<file path="config.mk">
export PLATFORM = asap7
export DESIGN_NAME = alu_cmd_sequencer
export DESIGN_NICKNAME = d
export VERILOG_FILES = /design/src/rtl/alu_cmd_sequencer.sv
export SDC_FILE = /design/constraint.sdc
export NUM_CORES = 1
export LEC_CHECK = 0
export ABC_AREA = 0
export BUFFER_PORTS_ARGS = -buffer_cell BUFx2_ASAP7_75t_R
export CORE_MARGIN = 1
export CORE_UTILIZATION = 53
export CORNER = TC
export CTS_CLUSTER_DIAMETER = 50
export DETAILED_ROUTE_END_ITERATION = 10
export GPL_TIMING_DRIVEN = 0
export PLACE_DENSITY = 0.78
export SYNTH_ARGS = -nofsm -noshare
export SYNTH_HDL_FRONTEND = slang
export SYNTH_SLANG_ARGS = --single-unit
</file>
<file path="constraint.sdc">
# times in ps, capacitances in fF
create_clock -name clk -period 325 [get_ports clk]
set_input_delay 48.75 -clock clk [delete_from_list [all_inputs] [get_ports clk]]
set_output_delay 48.75 -clock clk [all_outputs]
set_load 5 [all_outputs]
</file>
<file path="src/rtl/alu_cmd_sequencer.sv">
// Issue-side controller for the 16-bit combinational ALU: accepts register-to-register
// commands, drives the ALU from registered operands, writes back and returns the result.
module alu_cmd_sequencer #(
    parameter int unsigned WIDTH = 16,
    parameter int unsigned AW    = 2
) (
    input  logic             clk,
    input  logic             rst,
    input  logic             cmd_valid,
    output logic             cmd_ready,
    input  logic [2:0]       cmd_op,
    input  logic [AW-1:0]    cmd_rd,
    input  logic [AW-1:0]    cmd_rs1,
    input  logic [AW-1:0]    cmd_rs2,
    input  logic             ld_en,
    input  logic [AW-1:0]    ld_addr,
    input  logic [WIDTH-1:0] ld_data,
    output logic [WIDTH-1:0] Din1,
    output logic [WIDTH-1:0] Din2,
    output logic [2:0]       MS,
    input  logic [WIDTH-1:0] ALU_out,
    output logic             rsp_valid,
    input  logic             rsp_ready,
    output logic [WIDTH-1:0] rsp_data,
    output logic             rsp_err,
    output logic [AW-1:0]    rsp_rd
);

    localparam int unsigned NREGS = 2 ** AW;

    typedef enum logic [1:0] {
        IDLE  = 2'd0,
        ISSUE = 2'd1,
        CAPT  = 2'd2,
        RESP  = 2'd3
    } state_t;

    state_t state, state_nxt;

    logic [WIDTH-1:0] rf [NREGS];
    logic [2:0]       op_q;
    logic [AW-1:0]    rd_q;
    logic [AW-1:0]    rs1_q;
    logic [AW-1:0]    rs2_q;
    logic [WIDTH-1:0] rs1_val;
    logic [WIDTH-1:0] rs2_val;
    logic             trap;
    logic             accept;

    assign rs1_val = rf[rs1_q];
    assign rs2_val = rf[rs2_q];

    // Zero divisors and the unused opcode never reach the ALU.
    assign trap = (op_q == 3'b000) ||
                  (((op_q == 3'b100) || (op_q == 3'b110)) && (rs2_val == '0));

    always_ff @(posedge clk) begin
        if (rst) begin
            state <= IDLE;
        end else begin
            state <= state_nxt;
        end
    end

    always_comb begin
        state_nxt = state;
        cmd_ready = 1'b0;
        rsp_valid = 1'b0;
        accept    = 1'b0;
        case (state)
            IDLE: begin
                cmd_ready = ~rst;
                accept    = cmd_valid & ~rst;
                if (accept) begin
                    state_nxt = ISSUE;
                end
            end
            ISSUE: begin
                state_nxt = trap ? RESP : CAPT;
            end
            CAPT: begin
                state_nxt = RESP;
            end
            RESP: begin
                rsp_valid = 1'b1;
                if (rsp_ready) begin
                    state_nxt = IDLE;
                end
            end
            default: begin
                state_nxt = IDLE;
            end
        endcase
    end

    always_ff @(posedge clk) begin
        if (rst) begin
            rf       <= '{default: '0};
            op_q     <= '0;
            rd_q     <= '0;
            rs1_q    <= '0;
            rs2_q    <= '0;
            Din1     <= '0;
            Din2     <= '0;
            MS       <= '0;
            rsp_data <= '0;
            rsp_err  <= 1'b0;
            rsp_rd   <= '0;
        end else begin
            case (state)
                IDLE: begin
                    // A same-cycle load lands before ISSUE reads the file.
                    if (ld_en) begin
                        rf[ld_addr] <= ld_data;
                    end
                    if (accept) begin
                        op_q  <= cmd_op;
                        rd_q  <= cmd_rd;
                        rs1_q <= cmd_rs1;
                        rs2_q <= cmd_rs2;
                    end
                end
                ISSUE: begin
                    if (trap) begin
                        rsp_data <= '0;
                        rsp_err  <= 1'b1;
                        rsp_rd   <= rd_q;
                    end else begin
                        Din1 <= rs1_val;
                        Din2 <= rs2_val;
                        MS   <= op_q;
                    end
                end
                CAPT: begin
                    rf[rd_q] <= ALU_out;
                    rsp_data <= ALU_out;
                    rsp_err  <= 1'b0;
                    rsp_rd   <= rd_q;
                end
                RESP: begin
                    if (rsp_ready) begin
                        MS <= '0;
                    end
                end
                default: begin
                end
            endcase
        end
    end

endmodule
</file>
<file path="asap7_excerpts/config.mk">
# Excerpt of asap7/config.mk
# A value set with ?= is a default, which the design's own settings replace.
export DONT_USE_CELLS          = *x1p*_ASAP7* *xp*_ASAP7*
export DONT_USE_CELLS          += SDF* ICG*
export IO_PLACER_H             ?= M4
export IO_PLACER_V             ?= M5
export PLACE_DENSITY ?= 0.60
export MIN_ROUTING_LAYER       ?= M2
export MIN_CLK_ROUTING_LAYER   ?= M4
export MAX_ROUTING_LAYER       ?= M7
</file>
<file path="asap7_excerpts/tech.lef">
# Excerpt of asap7/lef/asap7_tech_1x_201209.lef
LAYER M1
  TYPE ROUTING ;
  DIRECTION VERTICAL ;
  PITCH 0.036 ;
  WIDTH 0.018 ;
END M1
LAYER M2
  TYPE ROUTING ;
  DIRECTION HORIZONTAL ;
  WIDTH 0.018 ;
  PITCH 0.045 0.036 ;
END M2
LAYER M3
  TYPE ROUTING ;
  DIRECTION VERTICAL ;
  PITCH 0.036 ;
  WIDTH 0.018 ;
END M3
LAYER M4
  TYPE ROUTING ;
  DIRECTION HORIZONTAL ;
  PITCH 0.048 ;
  WIDTH 0.024 ;
END M4
LAYER M5
  TYPE ROUTING ;
  DIRECTION VERTICAL ;
  PITCH 0.048 ;
  WIDTH 0.024 ;
END M5
LAYER M6
  TYPE ROUTING ;
  DIRECTION HORIZONTAL ;
  PITCH 0.064 ;
  WIDTH 0.032 ;
END M6
LAYER M7
  TYPE ROUTING ;
  DIRECTION VERTICAL ;
  PITCH 0.064 ;
  WIDTH 0.032 ;
  TYPE ROUTING ;
  DIRECTION VERTICAL ;
END M7
# Excerpt of asap7/lef/asap7sc7p5t_28_R_1x_220121a.lef
SITE asap7sc7p5t
  CLASS CORE ;
  SIZE 0.054 BY 0.270 ;
END asap7sc7p5t
</file>
<file path="asap7_excerpts/setRC.tcl">
# Excerpt of asap7/setRC.tcl
# kohm/um and fF/um, for estimates until the routed wires are extracted.
set_layer_rc -layer M2 -resistance 4.62311E-02 -capacitance 1.84542E-01
set_layer_rc -layer M3 -resistance 3.63251E-02 -capacitance 1.53955E-01
set_layer_rc -layer M4 -resistance 2.03083E-02 -capacitance 1.89434E-01
set_layer_rc -layer M5 -resistance 1.93005E-02 -capacitance 1.71593E-01
set_layer_rc -layer M6 -resistance 1.18619E-02 -capacitance 1.76146E-01
set_layer_rc -layer M7 -resistance 1.25311E-02 -capacitance 1.47030E-01
set_wire_rc -signal -resistance 3.23151E-02 -capacitance 1.73323E-01
set_wire_rc -clock -resistance 5.13971E-02 -capacitance 1.44549E-01
</file>
<file path="asap7_excerpts/cells.lib">
/* Parts of the Liberty data used for synthesis and timing (excerpt, values as in the source). It
   holds, for a selection of cell families, the type with the most instances after synthesis of run
   1. Some cells of the worst setup path after layout of run 1 are included. Some of that path's
   arcs have their delay table, with only the index points near the path's slews and loads. Units
   and nominal conditions, the same in each file, are given once. Everything else is left out. */
/* asap7/lib/NLDM/asap7sc7p5t_INVBUF_RVT_TT_nldm_220122.lib.gz */
library (asap7sc7p5t_INVBUF_RVT_TT_nldm_211120) {
  delay_model : table_lookup;
  capacitive_load_unit (1,ff);
  leakage_power_unit : "1pW";
  time_unit : "1ps";
  voltage_unit : "1V";
  nom_temperature : 25;
  nom_voltage : 0.7;
  operating_conditions (PVT_0P7V_25C) {
    process : 1;
    temperature : 25;
    voltage : 0.7;
  }
  lu_table_template (delay_template_7x7_x1) {
    variable_1 : input_net_transition;
    variable_2 : total_output_net_capacitance;
  }
  cell (BUFx6f_ASAP7_75t_R) {
    area : 0.1458;
    pin (Y) {
      direction : output;
      function : "A";
      max_capacitance : 184.32;
      timing () {
        related_pin : "A";
        timing_sense : positive_unate;
        timing_type : combinational;
        cell_rise (delay_template_7x7_x1) {
          index_1 ("20, 40");
          index_2 ("2.88, 5.76, 11.52, 23.04");
          values ( \
            "19.7255, 22.1322, 26.3731, 34.3126", \
            "24.7103, 27.1907, 31.4782, 39.4574" \
          );
        }
        cell_fall (delay_template_7x7_x1) {
          index_1 ("10, 20, 40");
          index_2 ("2.88, 5.76, 11.52, 23.04, 46.08");
          values ( \
            "17.6858, 19.9362, 23.7036, 30.4251, 43.2495", \
            "21.2604, 23.4789, 27.2467, 33.9522, 46.7578", \
            "27.2737, 29.6023, 33.501, 40.2615, 53.0502" \
          );
        }
      }
    }
    pin (A) {
      direction : input;
      capacitance : 1.20287;
    }
  }
}
/* asap7/lib/NLDM/asap7sc7p5t_OA_RVT_TT_nldm_211120.lib.gz */
library (asap7sc7p5t_OA_RVT_TT_nldm_211120) {
  lu_table_template (delay_template_7x7_x1) {
    variable_1 : input_net_transition;
    variable_2 : total_output_net_capacitance;
  }
  cell (OA211x2_ASAP7_75t_R) {
    area : 0.11664;
    leakage_power () {
      value : 158.446;
    }
    pin (Y) {
      direction : output;
      function : "(A1 * B * C) + (A2 * B * C)";
      max_capacitance : 92.16;
    }
    pin (A1) {
      direction : input;
      capacitance : 0.488092;
    }
    pin (A2) {
      direction : input;
      capacitance : 0.516908;
    }
    pin (B) {
      direction : input;
      capacitance : 0.393812;
    }
    pin (C) {
      direction : input;
      capacitance : 0.404454;
    }
  }
  cell (OA21x2_ASAP7_75t_R) {
    area : 0.10206;
    pin (Y) {
      direction : output;
      function : "(A1 * B) + (A2 * B)";
      max_capacitance : 92.16;
      timing () {
        related_pin : "A1";
        timing_sense : positive_unate;
        timing_type : combinational;
        cell_fall (delay_template_7x7_x1) {
          index_1 ("10, 20, 40");
          index_2 ("1.44, 2.88, 5.76");
          values ( \
            "25.1168, 28.5936, 34.3381", \
            "27.6404, 31.1131, 36.8611", \
            "32.2388, 35.7356, 41.5246" \
          );
        }
      }
    }
    pin (A1) {
      direction : input;
      capacitance : 0.554684;
    }
    pin (A2) {
      direction : input;
      capacitance : 0.584891;
    }
    pin (B) {
      direction : input;
      capacitance : 0.572654;
    }
  }
}
/* asap7/lib/NLDM/asap7sc7p5t_SEQ_RVT_TT_nldm_220123.lib */
library (asap7sc7p5t_SEQ_RVT_TT_nldm_220123) {
  lu_table_template (delay_template_7x7) {
    variable_1 : input_net_transition;
    variable_2 : total_output_net_capacitance;
  }
  cell (DFFHQNx1_ASAP7_75t_R) {
    area : 0.2916;
    leakage_power () {
      value : 229.737;
    }
    pin (QN) {
      direction : output;
      function : "IQN";
      max_capacitance : 46.08;
      timing () {
        related_pin : "CLK";
        timing_sense : non_unate;
        timing_type : rising_edge;
        cell_rise (delay_template_7x7) {
          index_1 ("10, 20, 40");
          index_2 ("1.44, 2.88, 5.76");
          values ( \
            "53.4897, 61.4278, 74.7336", \
            "56.7494, 64.6866, 77.9935", \
            "62.1524, 70.0953, 83.3979" \
          );
        }
      }
    }
    pin (CLK) {
      direction : input;
      capacitance : 0.474736;
    }
    pin (D) {
      direction : input;
      capacitance : 0.558822;
    }
    ff (IQN,IQNN) {
      clocked_on : "CLK";
      next_state : "!D";
    }
  }
}
/* asap7/lib/NLDM/asap7sc7p5t_SIMPLE_RVT_TT_nldm_211120.lib.gz */
library (asap7sc7p5t_SIMPLE_RVT_TT_nldm_211120) {
  lu_table_template (delay_template_7x7_x1) {
    variable_1 : input_net_transition;
    variable_2 : total_output_net_capacitance;
  }
  cell (NAND2x1_ASAP7_75t_R) {
    area : 0.08748;
    leakage_power () {
      value : 91.2355;
    }
    pin (Y) {
      direction : output;
      function : "(!A) + (!B)";
      max_capacitance : 46.08;
      timing () {
        related_pin : "A";
        timing_sense : negative_unate;
        timing_type : combinational;
        cell_fall (delay_template_7x7_x1) {
          index_1 ("5, 10, 20");
          index_2 ("0.72, 1.44");
          values ( \
            "7.47976, 9.5856", \
            "8.81233, 10.9406", \
            "10.6367, 13.1409" \
          );
        }
      }
    }
    pin (A) {
      direction : input;
      capacitance : 0.990183;
    }
    pin (B) {
      direction : input;
      capacitance : 0.990331;
    }
  }
  cell (OR4x1_ASAP7_75t_R) {
    area : 0.10206;
    pin (Y) {
      direction : output;
      function : "(A) + (B) + (C) + (D)";
      max_capacitance : 46.08;
      timing () {
        related_pin : "B";
        timing_sense : positive_unate;
        timing_type : combinational;
        cell_fall (delay_template_7x7_x1) {
          index_1 ("5, 10, 20, 40");
          index_2 ("0.72, 1.44, 2.88");
          values ( \
            "34.338, 38.4063, 45.0185", \
            "35.3552, 39.434, 46.0291", \
            "37.5363, 41.6042, 48.1986", \
            "42.1769, 46.2311, 52.866" \
          );
        }
      }
    }
    pin (A) {
      direction : input;
      capacitance : 0.596175;
    }
    pin (B) {
      direction : input;
      capacitance : 0.551855;
    }
    pin (C) {
      direction : input;
      capacitance : 0.547777;
    }
    pin (D) {
      direction : input;
      capacitance : 0.567232;
    }
  }
}
</file>
* Cells and area after synthesis of run 1, for the excerpt's cell types
Cells by type:
- OA211x2 | count 144, area of all instances 16.796 µm²
- DFFHQNx1 | count 129, area of all instances 37.616 µm²
- NAND2x1 | count 116, area of all instances 10.148 µm²
- OA21x2 | count 26, area of all instances 2.654 µm²
- OR4x1 | count 13, area of all instances 1.327 µm²
- BUFx6f | count 5, area of all instances 0.729 µm²
- types not in the excerpt (21) | count 394, area of all instances 33.592 µm²
- all cells | count 827, area of all instances 102.862 µm²

* Cell delays on the worst setup path of the routed design of run 1
Extracted parasitics: loads include the wires, and delays are computed at the effective capacitance, not at the whole load.
Launch: path type reg2reg, launch clock arrival 84.4 ps
Arcs:
- DFFHQNx1 | pins CLK -> QN, edge in and out rise -> rise, wire delay to the input 0.0 ps, slew at the input 15.2 ps, output load 2.01 fF, arc delay 58.3 ps, arrival at the output 142.7 ps
- BUFx6f | pins A -> Y, edge in and out rise -> rise, wire delay to the input 0.1 ps, slew at the input 30.0 ps, output load 10.51 fF, arc delay 27.4 ps, arrival at the output 170.2 ps
- BUFx12f | pins A -> Y, edge in and out rise -> rise, wire delay to the input 0.7 ps, slew at the input 21.6 ps, output load 11.32 fF, arc delay 21.5 ps, arrival at the output 192.5 ps
- NAND2x1 | pins A -> Y, edge in and out rise -> fall, wire delay to the input 4.3 ps, slew at the input 19.9 ps, output load 0.44 fF, arc delay 9.6 ps, arrival at the output 206.4 ps
- OA211x2 | pins B -> Y, edge in and out fall -> fall, wire delay to the input 0.0 ps, slew at the input 12.8 ps, output load 2.86 fF, arc delay 41.5 ps, arrival at the output 247.9 ps
- OR4x1 | pins B -> Y, edge in and out fall -> fall, wire delay to the input 0.6 ps, slew at the input 20.7 ps, output load 0.80 fF, arc delay 38.2 ps, arrival at the output 286.7 ps
- OR4x1 | pins B -> Y, edge in and out fall -> fall, wire delay to the input 0.1 ps, slew at the input 14.4 ps, output load 2.06 fF, arc delay 43.0 ps, arrival at the output 329.8 ps
- OA21x2 | pins A1 -> Y, edge in and out fall -> fall, wire delay to the input 0.4 ps, slew at the input 24.2 ps, output load 1.39 fF, arc delay 28.4 ps, arrival at the output 358.7 ps
- BUFx6f | pins A -> Y, edge in and out fall -> fall, wire delay to the input 0.1 ps, slew at the input 11.2 ps, output load 11.78 fF, arc delay 23.4 ps, arrival at the output 382.2 ps
- BUFx6f | pins A -> Y, edge in and out fall -> fall, wire delay to the input 2.3 ps, slew at the input 20.4 ps, output load 6.46 fF, arc delay 23.8 ps, arrival at the output 408.4 ps
- OR3x1 | pins B -> Y, edge in and out fall -> fall, wire delay to the input 0.4 ps, slew at the input 12.7 ps, output load 0.73 fF, arc delay 29.2 ps, arrival at the output 438.0 ps
- OA211x2 | pins B -> Y, edge in and out fall -> fall, wire delay to the input 0.1 ps, slew at the input 12.1 ps, output load 0.62 fF, arc delay 35.2 ps, arrival at the output 473.3 ps
At the end point: arrival 473.4 ps, required time 402.2 ps, path slack -71.1 ps

==> results_tabular.tex, run 1 <==
\begin{tabular}{lr}
\hline
Metric & Value \\
\hline
\multicolumn{2}{l}{\textbf{Run status}} \\
Run status & complete, but fails checks \\
Failing checks & negative setup slack \\
\multicolumn{2}{l}{\textbf{Floorplanning}} \\
Std-Cell Rows & 51 \\
Floorplan die height & 15.9 microns \\
Die area & 254 sq um \\
Floorplan Core Area & 191 sq um \\
Effective utilization at floorplan & 0.538 \\
Top-Level Pins & 104 \\
Die span in x & 15.9 microns \\
\multicolumn{2}{l}{\textbf{Place}} \\
Weighted congestion reported at the end of routability-driven placement & 0.597 \\
Post-placement setup slack & -74.9 ps \\
Port Buf Inserts & 103 \\
Placed wire-length estimate & 2140 microns \\
\multicolumn{2}{l}{\textbf{Route}} \\
Via count & 8816 \\
Average via count per standard cell & 8.02 \\
Routed wire per std cell & 2.54 microns \\
Number of design-rule violations left by the first detailed-router iteration & 374 \\
Total routed wirelength & 2790 microns \\
DRC violation count after routing & 0 \\
Iteration count of the initial detailed-routing pass & 4 \\
Remaining antenna violation count & 0 \\
\multicolumn{2}{l}{\textbf{Worst setup path}} \\
WP data arrival & 473 ps \\
Required time worst endpoint & 402 ps \\
Critical Path Slowest Stage Cell & DFFHQNx1\_ASAP7\_75t\_R \\
Launching element type of the critical path & flop \\
Cell type group with the largest total delay on the critical path & simple AND/OR/NAND/NOR gates \\
Worst R2R End & Din1[6] \\
Launching element of the worst setup path & rs2\_q[0] \\
R2R setup slack & -71 ps \\
Count of buffer and inverter cells on the critical path & 4 \\
Type of element capturing the critical path & flop \\
Critical path, cell by cell & BUFx6f -> BUFx12f -> NAND2x1 -> OA211x2 -> OR4x1 -> OR4x1 -> OA21x2 -> BUFx6f -> BUFx6f -> OR3x1 -> OA211x2 \\
WS Path Type & reg -> reg \\
Largest stage delay on the critical path & 58 ps \\
Startpoint of the worst register-to-register path & rs2\_q[0] \\
Most Frequent Cell on Critical Path & BUFx6f\_ASAP7\_75t\_R \\
Number of cells on the worst reg-to-reg path & 11 \\
Worst Path Max Fanout & 10 \\
\multicolumn{2}{l}{\textbf{Clocking}} \\
Root cell of the clock tree & BUFx4\_ASAP7\_75t\_R \\
Number of CTS-inserted buffers & 17 \\
Max H-tree Level & 4 \\
Worst-skew pair later-pin latency & 85 ps \\
Clock buffer depth & 2 \\
CTS tree & built \\
Clock tree sinks & 129 \\
Clock transition at the register clock pins on the worst setup and hold paths after CTS & 15 ps \\
\multicolumn{2}{l}{\textbf{Finish}} \\
Share of post-route cells with drive strength above 1 & 0.436 \\
Synthesis-to-layout area growth & 19.9\% \\
Commonest non-fill, non-tap cell in the layout & BUFx2\_ASAP7\_75t\_R \\
Fillers & 1028 \\
Number of nets in the layout & 1032 \\
Most used cells in the layout excluding fill and tap cells & BUFx2\_ASAP7\_75t\_R (180), OA211x2\_ASAP7\_75t\_R (144), DFFHQNx1\_ASAP7\_75t\_R (128), NAND2x1\_ASAP7\_75t\_R (115), INVx1\_ASAP7\_75t\_R (105) \\
Diode insertion count for antenna repair & 0 \\
\multicolumn{2}{l}{\textbf{Global routing}} \\
First-pass GRT wire length & 4090 microns \\
Maximum number of pins on one net before global-route repair & 17 \\
GRT Residual Overflow & 0 \\
Vias in the first global route & 7586 \\
Overall Global Routing Usage & 0.133 \\
\multicolumn{2}{l}{\textbf{Timing}} \\
Setup Skew & 5.48 ps \\
Share of the clock period used by the worst path & 1.22 \\
Min Tclk post-route & 396 ps \\
Count of final setup violators & 55 \\
Maximum operating frequency & 2520 MHz \\
Worst slew margin & 0.734 \\
Post-Route Hold Slack & 4.30 ps \\
Final-report max-slew violation count & 0 \\
Final setup slack of the worst path & -71.1 ps \\
Hold Vio Cnt, Final & 0 \\
Transition time at the pin with the least slew margin & 85.1 ps \\
Unrepaired setup endpoints after global routing & yes \\
\multicolumn{2}{l}{\textbf{Job}} \\
Number of maximum-capacitance violations & 0 \\
\multicolumn{2}{l}{\textbf{Power and ir drop}} \\
Largest voltage drop on the vdd net & 4060 uV \\
Areal power density over the cells & 12300 mW/mm\^{}2 \\
Cell leakage power & 122 nW \\
Total power of the final layout & 1.52 mW \\
\multicolumn{2}{l}{\textbf{Yosys}} \\
Distinct cell type count after synthesis & 27 \\
YS warnings & 1 \\
Post-synth net total & 875 \\
Gate Count Post-Synth & 827 \\
Area of the mapped netlist & 103 sq um \\
Register area share after synthesis & 0.366 \\
Synth Area per Inst & 0.124 sq um \\
Flip-flop and latch count after synthesis & 129 \\
\multicolumn{2}{l}{\textbf{Hold path}} \\
Worst Hold Endpoint & op\_q[1] \\
Hold path start & cmd\_op[1] \\
Number of cells on the worst hold path & 3 \\
Worst min path class & in -> reg \\
\hline
\end{tabular}
[synth_stat cells, drive strengths merged]
cell	count	share of area
INV	107	0.046
OA221	2	0.0045
AOI21	20	0.023
OAI22	17	0.024
NAND2	116	0.099
AND3	6	0.0051
OA21	26	0.026
OR2	1	0.00085
DFFHQN	129	0.37
OR3	43	0.037
NOR2	6	0.0057
OR4	13	0.013
AO32	48	0.054
AOI211	1	0.0017
OAI21	2	0.0023
AOI22	3	0.0043
OA211	144	0.16
BUF	77	0.061
AO21	43	0.037
AND2	7	0.0060
AO221	16	0.023
[layer usage]
layer	vias to the layer above	wire, microns	GRT usage
M3	835	1260	0.251
M1	3316	-	-
M7	-	0	0
M2	4550	986	0.309
M6	0	0	0
M5	2	115	0.0367
M4	113	427	0.0530
[registers in the layout, summed over array words and instances, names as in the netlist, 2 cells and up]
signal and cells:
MS 3, rs1_q 2, rsp_data 16, Din1 16, rsp_rd 2, op_q 3, rd_q 2, rf 64
Din2 16, rs2_q 2, state 2
[cell type report]
class                           count  area (sq um)  share of cell area
Sequential cell                   129          37.6               0.305
Buffer                             77          7.35              0.0596
Timing Repair Buffer              138          10.3              0.0837
Tap cell                          102          2.97              0.0241
Clock buffer                       21          4.56              0.0370
Inverter                          107          4.71              0.0382
Clock inverter                     11          1.28              0.0104
Multi-Input combinational cell    514          54.5               0.442
[worst register-to-register path, stage by stage (launching register included)]
cell                  delay [ps]
DFFHQNx1_ASAP7_75t_R          58
BUFx6f_ASAP7_75t_R            28
BUFx12f_ASAP7_75t_R           22
NAND2x1_ASAP7_75t_R           14
OA211x2_ASAP7_75t_R           42
OR4x1_ASAP7_75t_R             39
OR4x1_ASAP7_75t_R             43
OA21x2_ASAP7_75t_R            29
BUFx6f_ASAP7_75t_R            24
BUFx6f_ASAP7_75t_R            26
OR3x1_ASAP7_75t_R             30
OA211x2_ASAP7_75t_R           35
[power by group]
part           internal, mW  switching [mW]  leakage [nW]
sequential            0.538          0.0306          28.7
combinational         0.198           0.220          85.5
clock                 0.314           0.218          8.23
total                  1.05           0.468           122
[metrics by stage]
stage          cell area, sq um  instances   util  setup TNS (ps)
6_report                    123       1099  0.645           -3108
5_1_grt                     123       1099  0.645           -3439
4_1_cts                     122       1081  0.636           -2880
3_5_place_dp                114       1032  0.595           -4573
3_3_place_gp                114       1032  0.595           -4423
2_1_floorplan               103        827      -           -1538
[worst max path at each step]
stage / endpoint / depth (start not counted)
finish: Din1[6] / 11
global route: Din1[4] / 11
CTS: Din1[0] / 11
floorplan: MS[0] / 11
global placement: rsp_data[8] / 9
detailed placement: rsp_data[8] / 9
[cells by family after synthesis]
logic type	count (synthesis)	synth area share
AND/OR/NAND/NOR	192	0.166
buffers and inverters	184	0.106
flip-flops	129	0.366
AO/OA/AOI/OAI	322	0.362
[timing repair]
item                       in CTS  in global routing
pin swaps                       8                  4
setup endpoints to repair     106                 88
hold endpoints to repair       10                 14
hold buffers                   11                 14
resized for setup              22                  8
setup buffers                   6                  4
Power figures use the tool's default switching activity.
==> run 2: changes to the inputs <==
--- a/config.mk
+++ b/config.mk
@@ -5,15 +5,15 @@
 export SDC_FILE = /design/constraint.sdc
 export NUM_CORES = 1
 export LEC_CHECK = 0
-export ABC_AREA = 0
+export ABC_AREA = 1
 export BUFFER_PORTS_ARGS = -buffer_cell BUFx2_ASAP7_75t_R
 export CORE_MARGIN = 1
-export CORE_UTILIZATION = 53
+export CORE_UTILIZATION = 54
 export CORNER = TC
 export CTS_CLUSTER_DIAMETER = 50
 export DETAILED_ROUTE_END_ITERATION = 10
 export GPL_TIMING_DRIVEN = 0
-export PLACE_DENSITY = 0.78
+export PLACE_DENSITY = 0.79
 export SYNTH_ARGS = -nofsm -noshare
 export SYNTH_HDL_FRONTEND = slang
 export SYNTH_SLANG_ARGS = --single-unit
==> run 2 against run 1 <==
The flow still finishes with violations (negative setup slack). Fmax increased by 7.0%. Count of clock-buffer cells in the layout up 7. Die area rose by 6.5%. Wire length fell by 1.1%. Worst hold slack got worse by 0.81 ps. Power up 14%. Critical path depth up 3. Non-clock buffer count rose by 27. Area after synthesis is 9.5% higher. Sequential power is 3.5% higher. Critical endpoint is now Din2[11]. Largest power group is now the clock network.
==> results_tabular.tex, run 2 <==
\begin{tabular}{lr}
\hline
Metric & Value \\
\hline
\multicolumn{2}{l}{\textbf{Run status}} \\
Run status & complete, but fails checks \\
Failing checks & negative setup slack \\
\multicolumn{2}{l}{\textbf{Yosys}} \\
Flip-flop cell with the highest count after synthesis & DFFHQNx1\_ASAP7\_75t\_R \\
Synth top area cells & DFFHQNx1\_ASAP7\_75t\_R (33\%), NAND2x1\_ASAP7\_75t\_R (10\%), NOR2x1\_ASAP7\_75t\_R (8.9\%) \\
Register area share after synthesis & 0.334 (-0.0316) \\
Fraction of post-synthesis cell area in the top cell type by area & 0.334 (-0.0316) \\
Ys async rst share & 0 (unchanged) \\
Post-synth net total & 956 (+9.3\%) \\
Dominant cell type by area after synthesis & DFFHQNx1\_ASAP7\_75t\_R \\
Flip-flop and latch count after synthesis & 129 (unchanged) \\
Synth cell count leaders & DFFHQNx1\_ASAP7\_75t\_R (129), NAND2x1\_ASAP7\_75t\_R (129), NOR2x1\_ASAP7\_75t\_R (115), INVx1\_ASAP7\_75t\_R (95), AO32x1\_ASAP7\_75t\_R (80) \\
YS warnings & 1 (unchanged) \\
Gate Count Post-Synth & 908 (+9.8\%) \\
Distinct cell type count after synthesis & 26 (-3.7\%) \\
Area of the mapped netlist & 113 sq um (+9.5\%) \\
Synth Area per Inst & 0.124 sq um (-0.31\%) \\
\multicolumn{2}{l}{\textbf{Route}} \\
Routed wire per std cell & 2.27 microns (-11\%) \\
Average via count per standard cell & 7.44 (-7.2\%) \\
Total routed wirelength & 2760 microns (-1.1\%) \\
M3 wire length & 1360 microns (+7.9\%) \\
Iteration count of the initial detailed-routing pass & 4 (unchanged) \\
Number of design-rule violations left by the first detailed-router iteration & 252 (-33\%) \\
WL M4 & 328 microns (-23\%) \\
Top routing layer used & M5 \\
DRC violation count after routing & 0 (unchanged) \\
Via count & 9036 (+2.5\%) \\
Detailed-routing wirelength on M2 & 998 microns (+1.2\%) \\
Remaining antenna violation count & 0 (unchanged) \\
\multicolumn{2}{l}{\textbf{Worst setup path}} \\
Worst Path Max Fanout & 10 (unchanged) \\
Most Frequent Cell on Critical Path & NOR2x1\_ASAP7\_75t\_R \\
Launching element type of the critical path & flop \\
Critical Path Slowest Stage Cell & DFFHQNx1\_ASAP7\_75t\_R \\
Critical path, cell by cell & BUFx12 -> BUFx12f -> OAI21x1 -> NOR2x2 -> NOR2x1 -> NOR2x1 -> NAND2x1 -> NOR2x1 -> AOI21x1 -> OAI21x1 -> BUFx6f -> BUFx12f -> AO21x1 -> NOR2x2 \\
WP data arrival & 440 ps (-33 ps) \\
WS Path Type & reg -> reg \\
Count of buffer and inverter cells on the critical path & 4 (unchanged) \\
Required time worst endpoint & 395 ps (-7 ps) \\
Startpoint of the worst register-to-register path & rs2\_q[0] \\
Launching element of the worst setup path & rs2\_q[0] \\
Type of element capturing the critical path & flop \\
Largest stage delay on the critical path & 52 ps (-6 ps) \\
Cell type group with the largest total delay on the critical path & buffers and inverters \\
\multicolumn{2}{l}{\textbf{Timing}} \\
Setup Skew & 5.89 ps (+0.403 ps) \\
Hold Vio Cnt, Final & 0 (unchanged) \\
Min Tclk post-route & 370 ps (-26.0 ps) \\
Final-report max-slew violation count & 0 (unchanged) \\
Unrepaired setup endpoints after global routing & yes \\
Worst slew margin & 0.625 (-0.109) \\
Final setup slack of the worst path & -45.2 ps (+26.0 ps) \\
Count of final setup violators & 53 (-3.6\%) \\
Transition time at the pin with the least slew margin & 120 ps (+35.0 ps) \\
Post-Route Hold Slack & 3.49 ps (-0.807 ps) \\
Maximum operating frequency & 2700 MHz (+7.0\%) \\
Share of the clock period used by the worst path & 1.14 (-0.0799) \\
\multicolumn{2}{l}{\textbf{Clocking}} \\
Worst-skew pair later-pin latency & 85 ps (about the same) \\
Max H-tree Level & 4 (unchanged) \\
Clock transition at the register clock pins on the worst setup and hold paths after CTS & 15 ps (about the same) \\
Clock tree sinks & 129 (unchanged) \\
Root cell of the clock tree & BUFx4\_ASAP7\_75t\_R \\
Clock buffer depth & 2 (unchanged) \\
Number of CTS-inserted buffers & 17 (unchanged) \\
CTS tree & built \\
\multicolumn{2}{l}{\textbf{Finish}} \\
Number of nets in the layout & 1145 (+11\%) \\
Share of post-route cells with drive strength above 1 & 0.374 (-0.0627) \\
Utilization after layout & 0.666 (+0.0203) \\
Fillers & 1081 (+5.2\%) \\
Diode insertion count for antenna repair & 0 (unchanged) \\
Non-filler cells, final & 1214 (+10\%) \\
Most used cells in the layout excluding fill and tap cells & BUFx2\_ASAP7\_75t\_R (183), DFFHQNx1\_ASAP7\_75t\_R (129), NAND2x1\_ASAP7\_75t\_R (128), NOR2x1\_ASAP7\_75t\_R (107), INVx1\_ASAP7\_75t\_R (93) \\
Commonest non-fill, non-tap cell in the layout & BUFx2\_ASAP7\_75t\_R \\
Post-route standard cell area excluding fillers & 137 sq um (+11\%) \\
Flip-flop count of the largest register, all copies and words added & 64 (unchanged) \\
Synthesis-to-layout area growth & 21.5\% \\
Most flops, register & rf \\
\multicolumn{2}{l}{\textbf{Hold path}} \\
Worst min path class & in -> reg \\
Hold path start & cmd\_rs1[0] \\
\multicolumn{2}{l}{\textbf{Floorplanning}} \\
Floorplan Core Area & 206 sq um (+7.6\%) \\
Floorplan die height & 16.4 microns (+3.2\%) \\
Std-Cell Rows & 53 (+3.9\%) \\
Die span in x & 16.4 microns (+3.2\%) \\
Top-Level Pins & 104 (unchanged) \\
Effective utilization at floorplan & 0.548 (+0.00948) \\
Die area & 270 sq um (+6.5\%) \\
\multicolumn{2}{l}{\textbf{Place}} \\
Instance area at placement & 123 sq um (+8.5\%) \\
Placed wire-length estimate & 2100 microns (-1.7\%) \\
Port Buf Inserts & 103 (unchanged) \\
Weighted congestion reported at the end of routability-driven placement & 0.578 (-3.2\%) \\
Cell total after placement & 1117 (+8.2\%) \\
\multicolumn{2}{l}{\textbf{Global routing}} \\
Vias in the first global route & 8312 (+9.6\%) \\
Overall Global Routing Usage & 0.126 (-0.00704) \\
First-pass GRT wire length & 4250 microns (+3.8\%) \\
GRT Residual Overflow & 0 (unchanged) \\
Maximum number of pins on one net before global-route repair & 17 (unchanged) \\
\multicolumn{2}{l}{\textbf{Power and ir drop}} \\
Areal power density over the cells & 12600 mW/mm\^{}2 (+2.6\%) \\
Largest voltage drop on the vdd net & 5170 uV (+27\%) \\
Total power of the final layout & 1.73 mW (+14\%) \\
Cell leakage power & 134 nW (+9.8\%) \\
\multicolumn{2}{l}{\textbf{Job}} \\
Number of maximum-capacitance violations & 0 (unchanged) \\
\hline
\end{tabular}
[run 2: layout make-up]
class                      instances  area [sq um]  area share
timing repair inverter             1         0.102    0.000746
buffer                            72          7.96      0.0582
clock inverter                     2         0.146     0.00107
multi-input combinational        609          63.5       0.464
clock buffer                      28          6.42      0.0469
inverter                          97          4.56      0.0333
timing repair buffer             170          13.4      0.0981
sequential                       129          37.6       0.275
tap                              106          3.09      0.0226
[run 2: routing by layer]
metal | vias up | GRT usage
M2 | 4757 | 0.287
M7 | - | 0
M5 | 0 | 0.0248
M6 | 0 | 0
M4 | 92 | 0.0374
M3 | 688 | 0.260
M1 | 3499 | -
[run 2: metrics by stage]
stage	setup slack, ps	TNS [ps]
global route	-54.1	-2308
detailed placement	-55.7	-2980
CTS	-40.1	-1570
finish	-45.2	-1758
floorplan	-17.7	-734
global placement	-52.2	-2755
[run 2: kinds of logic (layout without fill, tap and decap cells)]
kind of cell	after synthesis	count (layout)	share of synthesized area
AND/OR/NAND/NOR	285	285	0.235
AO/OA/AOI/OAI	324	324	0.325
flip-flops	129	129	0.334
buffers and inverters	170	370	0.106
[run 2: where the power goes]
part | total [mW] | internal [mW] | switching (mW)
Sequential | 0.589 | 0.545 | 0.0441
Combinational | 0.526 | 0.229 | 0.296
Clock | 0.614 | 0.419 | 0.195
Total | 1.73 | 1.19 | 0.536
[run 2: path summary, 6_finish.rpt]
check | slack, ps | cells after the start | endpoint
max reg2reg | -45 | 14 | Din2[11]
min | 3 | 3 | rs1_q[0]
max | -45 | 14 | Din2[11]
min reg2reg | 53 | 1 | Din1[7]
[run 2: what timing repair did]
action	in CTS	in global routing
hold buffers	27	4
endpoints found under the setup margin	97	77
gates cloned	9	0
endpoints found under the hold margin	26	4
gates resized for setup	22	7
pin swaps	24	0
setup buffers	27	1
[run 2: worst register-to-register path, stage delays in order, from the launching register on]
cell                  delay, ps
DFFHQNx1_ASAP7_75t_R         52
BUFx12_ASAP7_75t_R           34
BUFx12f_ASAP7_75t_R          31
OAI21x1_ASAP7_75t_R          20
NOR2x2_ASAP7_75t_R           19
NOR2x1_ASAP7_75t_R           19
NOR2x1_ASAP7_75t_R           17
NAND2x1_ASAP7_75t_R          17
NOR2x1_ASAP7_75t_R           14
AOI21x1_ASAP7_75t_R          19
OAI21x1_ASAP7_75t_R          25
BUFx6f_ASAP7_75t_R           31
BUFx12f_ASAP7_75t_R          20
AO21x1_ASAP7_75t_R           27
NOR2x2_ASAP7_75t_R           11
==> run 3: changes to the inputs <==
--- a/config.mk
+++ b/config.mk
@@ -5,15 +5,15 @@
 export SDC_FILE = /design/constraint.sdc
 export NUM_CORES = 1
 export LEC_CHECK = 0
-export ABC_AREA = 1
 export BUFFER_PORTS_ARGS = -buffer_cell BUFx2_ASAP7_75t_R
 export CORE_MARGIN = 1
-export CORE_UTILIZATION = 54
+export CORE_UTILIZATION = 53
 export CORNER = TC
 export CTS_CLUSTER_DIAMETER = 50
 export DETAILED_ROUTE_END_ITERATION = 10
 export GPL_TIMING_DRIVEN = 0
-export PLACE_DENSITY = 0.79
+export PLACE_DENSITY = 0.78
+export SETUP_SLACK_MARGIN = 5.0
 export SYNTH_ARGS = -nofsm -noshare
 export SYNTH_HDL_FRONTEND = slang
 export SYNTH_SLANG_ARGS = --single-unit
==> run 3 against run 2 <==
The flow still finishes with violations (negative setup slack). Clock skew fell by 0.42 ps. Sequential share of layout area is 2.9 points higher. First-iteration DRC count grew 71%. Utilization fell by 1.8 points. Die area shrank 6.1%. Non-clock buffer count fell by 24. Via count decreased by 0.77%. Cell count down 9.2%. Critical path type unchanged. Critical endpoint is now Din1[6].
==> results_tabular.tex, run 3 (synthesis results as in run 1) <==
\begin{tabular}{lr}
\hline
Metric & Value \\
\hline
\multicolumn{2}{l}{\textbf{Route}} \\
Average via count per standard cell & 8.14 (+9.3\%) \\
Routed wire per std cell & 2.54 microns (+12\%) \\
Total routed wirelength & 2800 microns (+1.7\%) \\
Number of design-rule violations left by the first detailed-router iteration & 432 (+71\%) \\
DRC violation count after routing & 0 (unchanged) \\
Remaining antenna violation count & 0 (unchanged) \\
Iteration count of the initial detailed-routing pass & 5 (+1) \\
Via count & 8966 (-0.77\%) \\
\multicolumn{2}{l}{\textbf{Clocking}} \\
Root cell of the clock tree & BUFx4\_ASAP7\_75t\_R \\
Worst-skew pair later-pin latency & 86 ps (about the same) \\
Clock transition at the register clock pins on the worst setup and hold paths after CTS & 15 ps (about the same) \\
CTS tree & built \\
Clock tree sinks & 129 (unchanged) \\
Number of CTS-inserted buffers & 17 (unchanged) \\
Max H-tree Level & 4 (unchanged) \\
Clock buffer depth & 2 (unchanged) \\
\multicolumn{2}{l}{\textbf{Timing}} \\
Final-report max-slew violation count & 0 (unchanged) \\
Min Tclk post-route & 396 ps (+25.8 ps) \\
Count of final setup violators & 55 (+3.8\%) \\
Worst slew margin & 0.730 (+0.105) \\
Maximum operating frequency & 2530 MHz (-6.5\%) \\
Transition time at the pin with the least slew margin & 86.4 ps (-33.7 ps) \\
Hold Vio Cnt, Final & 0 (unchanged) \\
Final setup slack of the worst path & -71.0 ps (-25.8 ps) \\
Setup Skew & 5.47 ps (-0.420 ps) \\
Share of the clock period used by the worst path & 1.22 (+0.0795) \\
Unrepaired setup endpoints after global routing & yes \\
\multicolumn{2}{l}{\textbf{Global routing}} \\
Maximum number of pins on one net before global-route repair & 17 (unchanged) \\
First-pass GRT wire length & 4090 microns (-3.7\%) \\
Overall Global Routing Usage & 0.133 (+0.00704) \\
GRT Residual Overflow & 0 (unchanged) \\
Vias in the first global route & 7585 (-8.7\%) \\
\multicolumn{2}{l}{\textbf{Hold path}} \\
Worst min path class & in -> reg \\
Worst Hold Endpoint & op\_q[1] \\
Number of cells on the worst hold path & 3 (unchanged) \\
Hold path start & cmd\_op[1] \\
\multicolumn{2}{l}{\textbf{Floorplanning}} \\
Top-Level Pins & 104 (unchanged) \\
Std-Cell Rows & 51 (-3.8\%) \\
Floorplan Core Area & 191 sq um (-7.0\%) \\
Floorplan die height & 15.9 microns (-3.1\%) \\
Die span in x & 15.9 microns (-3.1\%) \\
Die area & 254 sq um (-6.1\%) \\
Effective utilization at floorplan & 0.538 (-0.00948) \\
\multicolumn{2}{l}{\textbf{Worst setup path}} \\
WS Path Type & reg -> reg \\
Count of buffer and inverter cells on the critical path & 4 (unchanged) \\
Number of cells on the critical path & 11 (-3) \\
Worst R2R End & Din1[6] \\
Number of cells on the worst reg-to-reg path & 11 (-3) \\
Critical Path Slowest Stage Cell & DFFHQNx1\_ASAP7\_75t\_R \\
Launching element type of the critical path & flop \\
Most Frequent Cell on Critical Path & BUFx6f\_ASAP7\_75t\_R \\
Required time worst endpoint & 402 ps (+7 ps) \\
Type of element capturing the critical path & flop \\
R2R setup slack & -71 ps (-26 ps) \\
Cell type group with the largest total delay on the critical path & simple AND/OR/NAND/NOR gates \\
WP data arrival & 473 ps (+33 ps) \\
Startpoint of the worst register-to-register path & rs2\_q[0] \\
Worst Path Max Fanout & 10 (unchanged) \\
Largest stage delay on the critical path & 58 ps (+6 ps) \\
Critical path, cell by cell & BUFx6f -> BUFx12f -> NAND2x1 -> OA211x2 -> OR4x1 -> OR4x1 -> OA21x2 -> BUFx6f -> BUFx6f -> OR3x1 -> OA211x2 \\
\multicolumn{2}{l}{\textbf{Finish}} \\
Number of nets in the layout & 1035 (-9.6\%) \\
Commonest non-fill, non-tap cell in the layout & BUFx2\_ASAP7\_75t\_R \\
Footprint of the multi-input gates & 54.6 sq um (-14\%) \\
Synthesis-to-layout area growth & 20.3\% \\
Fillers & 1031 (-4.6\%) \\
Flip-flop count of the largest register, all copies and words added & 64 (unchanged) \\
Most flops, register & rf \\
Diode insertion count for antenna repair & 0 (unchanged) \\
Post-route standard cell area excluding fillers & 124 sq um (-9.6\%) \\
Sequential cell area in the final layout & 37.6 sq um (about the same) \\
Share of post-route cells with drive strength above 1 & 0.439 (+0.0654) \\
Utilization after layout & 0.648 (-0.0181) \\
Most used cells in the layout excluding fill and tap cells & BUFx2\_ASAP7\_75t\_R (180), OA211x2\_ASAP7\_75t\_R (144), DFFHQNx1\_ASAP7\_75t\_R (128), NAND2x1\_ASAP7\_75t\_R (114), INVx1\_ASAP7\_75t\_R (105) \\
\multicolumn{2}{l}{\textbf{Run status}} \\
Run status & complete, but fails checks \\
Failing checks & negative setup slack \\
\multicolumn{2}{l}{\textbf{Place}} \\
Instance area at placement & 114 sq um (-7.8\%) \\
Port Buf Inserts & 103 (unchanged) \\
Weighted congestion reported at the end of routability-driven placement & 0.597 (+3.3\%) \\
Placed wire-length estimate & 2140 microns (+1.7\%) \\
\multicolumn{2}{l}{\textbf{Power and ir drop}} \\
Cell leakage power & 123 nW (-8.3\%) \\
Areal power density over the cells & 12300 mW/mm\^{}2 (-2.7\%) \\
Largest voltage drop on the vdd net & 4060 uV (-22\%) \\
\multicolumn{2}{l}{\textbf{Job}} \\
Number of maximum-capacitance violations & 0 (unchanged) \\
\hline
\end{tabular}
==> run 3: cell count changes in the layout (fill, tap and decap cells not counted), sizes merged, moves of 14 or more <==
| cell | change |
|---|---|
| AO21 | +17 |
| AO221 | +16 |
| AO32 | -32 |
| AOI21 | -18 |
| BUF | -31 |
| INV | +17 |
| NAND2 | -14 |
| NOR2 | -131 |
| OA21 | -26 |
| OA211 | +95 |
| OAI21 | -67 |
| OR3 | +42 |
==> run 3: how the worst max path moves through the flow <==
stage / start / to
after floorplan: rs2_q[0] / MS[0]
after global placement: rs2_q[1] / rsp_data[8]
after detailed placement: rs2_q[1] / rsp_data[8]
after CTS: rs2_q[0] / Din1[0]
after global routing: rs2_q[0] / Din1[4]
final: rs2_q[0] / Din1[6]
==> run 3: through the flow <==
| stage | setup WS, ps | power, mW | hold slack, ps | TNS, ps | instances |
|---|---|---|---|---|---|
| floorplan | -38.8 | 0.900 | 56.9 | -1538 | 827 |
| global placement | -73.7 | 0.977 | 65.1 | -4423 | 1032 |
| global route | -77.0 | 1.55 | 0.120 | -3439 | 1102 |
| finish | -71.0 | 1.52 | 4.56 | -3096 | 1102 |
| detailed placement | -74.9 | 0.979 | 64.9 | -4573 | 1032 |
| CTS | -66.9 | 1.51 | 0.139 | -2880 | 1081 |
==> run 3: what timing repair did <==
item / in CTS / in global routing
pin swaps: 8 / 5
setup endpoints to repair: 107 / 103
hold buffers: 11 / 14
hold endpoints to repair: 10 / 14
setup buffers: 6 / 5
gates resized for setup: 23 / 14
gates cloned: 0 / 2
==> run 3: per-layer routing <==
metal | routed length, microns | share of wire | global-route usage | up-vias
M1 | - | - | - | 3322
M2 | 1010 | 0.36 | 0.309 | 4691
M3 | 1270 | 0.45 | 0.251 | 839
M4 | 412 | 0.15 | 0.0530 | 112
M5 | 116 | 0.041 | 0.0367 | 2
M6 | 1 | 0.00036 | 0 | 0
M7 | 0 | 0 | 0 | -
==> run 3: power by group <==
group          internal (mW)  switching, mW
Combinational          0.200          0.221
Sequential             0.538         0.0308
Clock                  0.314          0.219
==> run 3: worst reg2reg max path, delay by kind of cell, from the launching register on <==
| family | cells | stage delay (ps) |
|---|---|---|
| buffers and inverters | 4 | 102 |
| AO/OA/AOI/OAI | 3 | 107 |
| AND/OR/NAND/NOR | 4 | 121 |
| flip-flops | 1 | 58 |
==> run 3: cell type report <==
type                            count  area share
Timing Repair Buffer              141      0.0855
Tap cell                          102      0.0240
Inverter                          107      0.0382
Clock buffer                       21      0.0369
Sequential cell                   129       0.304
Buffer                             77      0.0601
Clock inverter                     11      0.0104
Multi-Input combinational cell    514       0.441
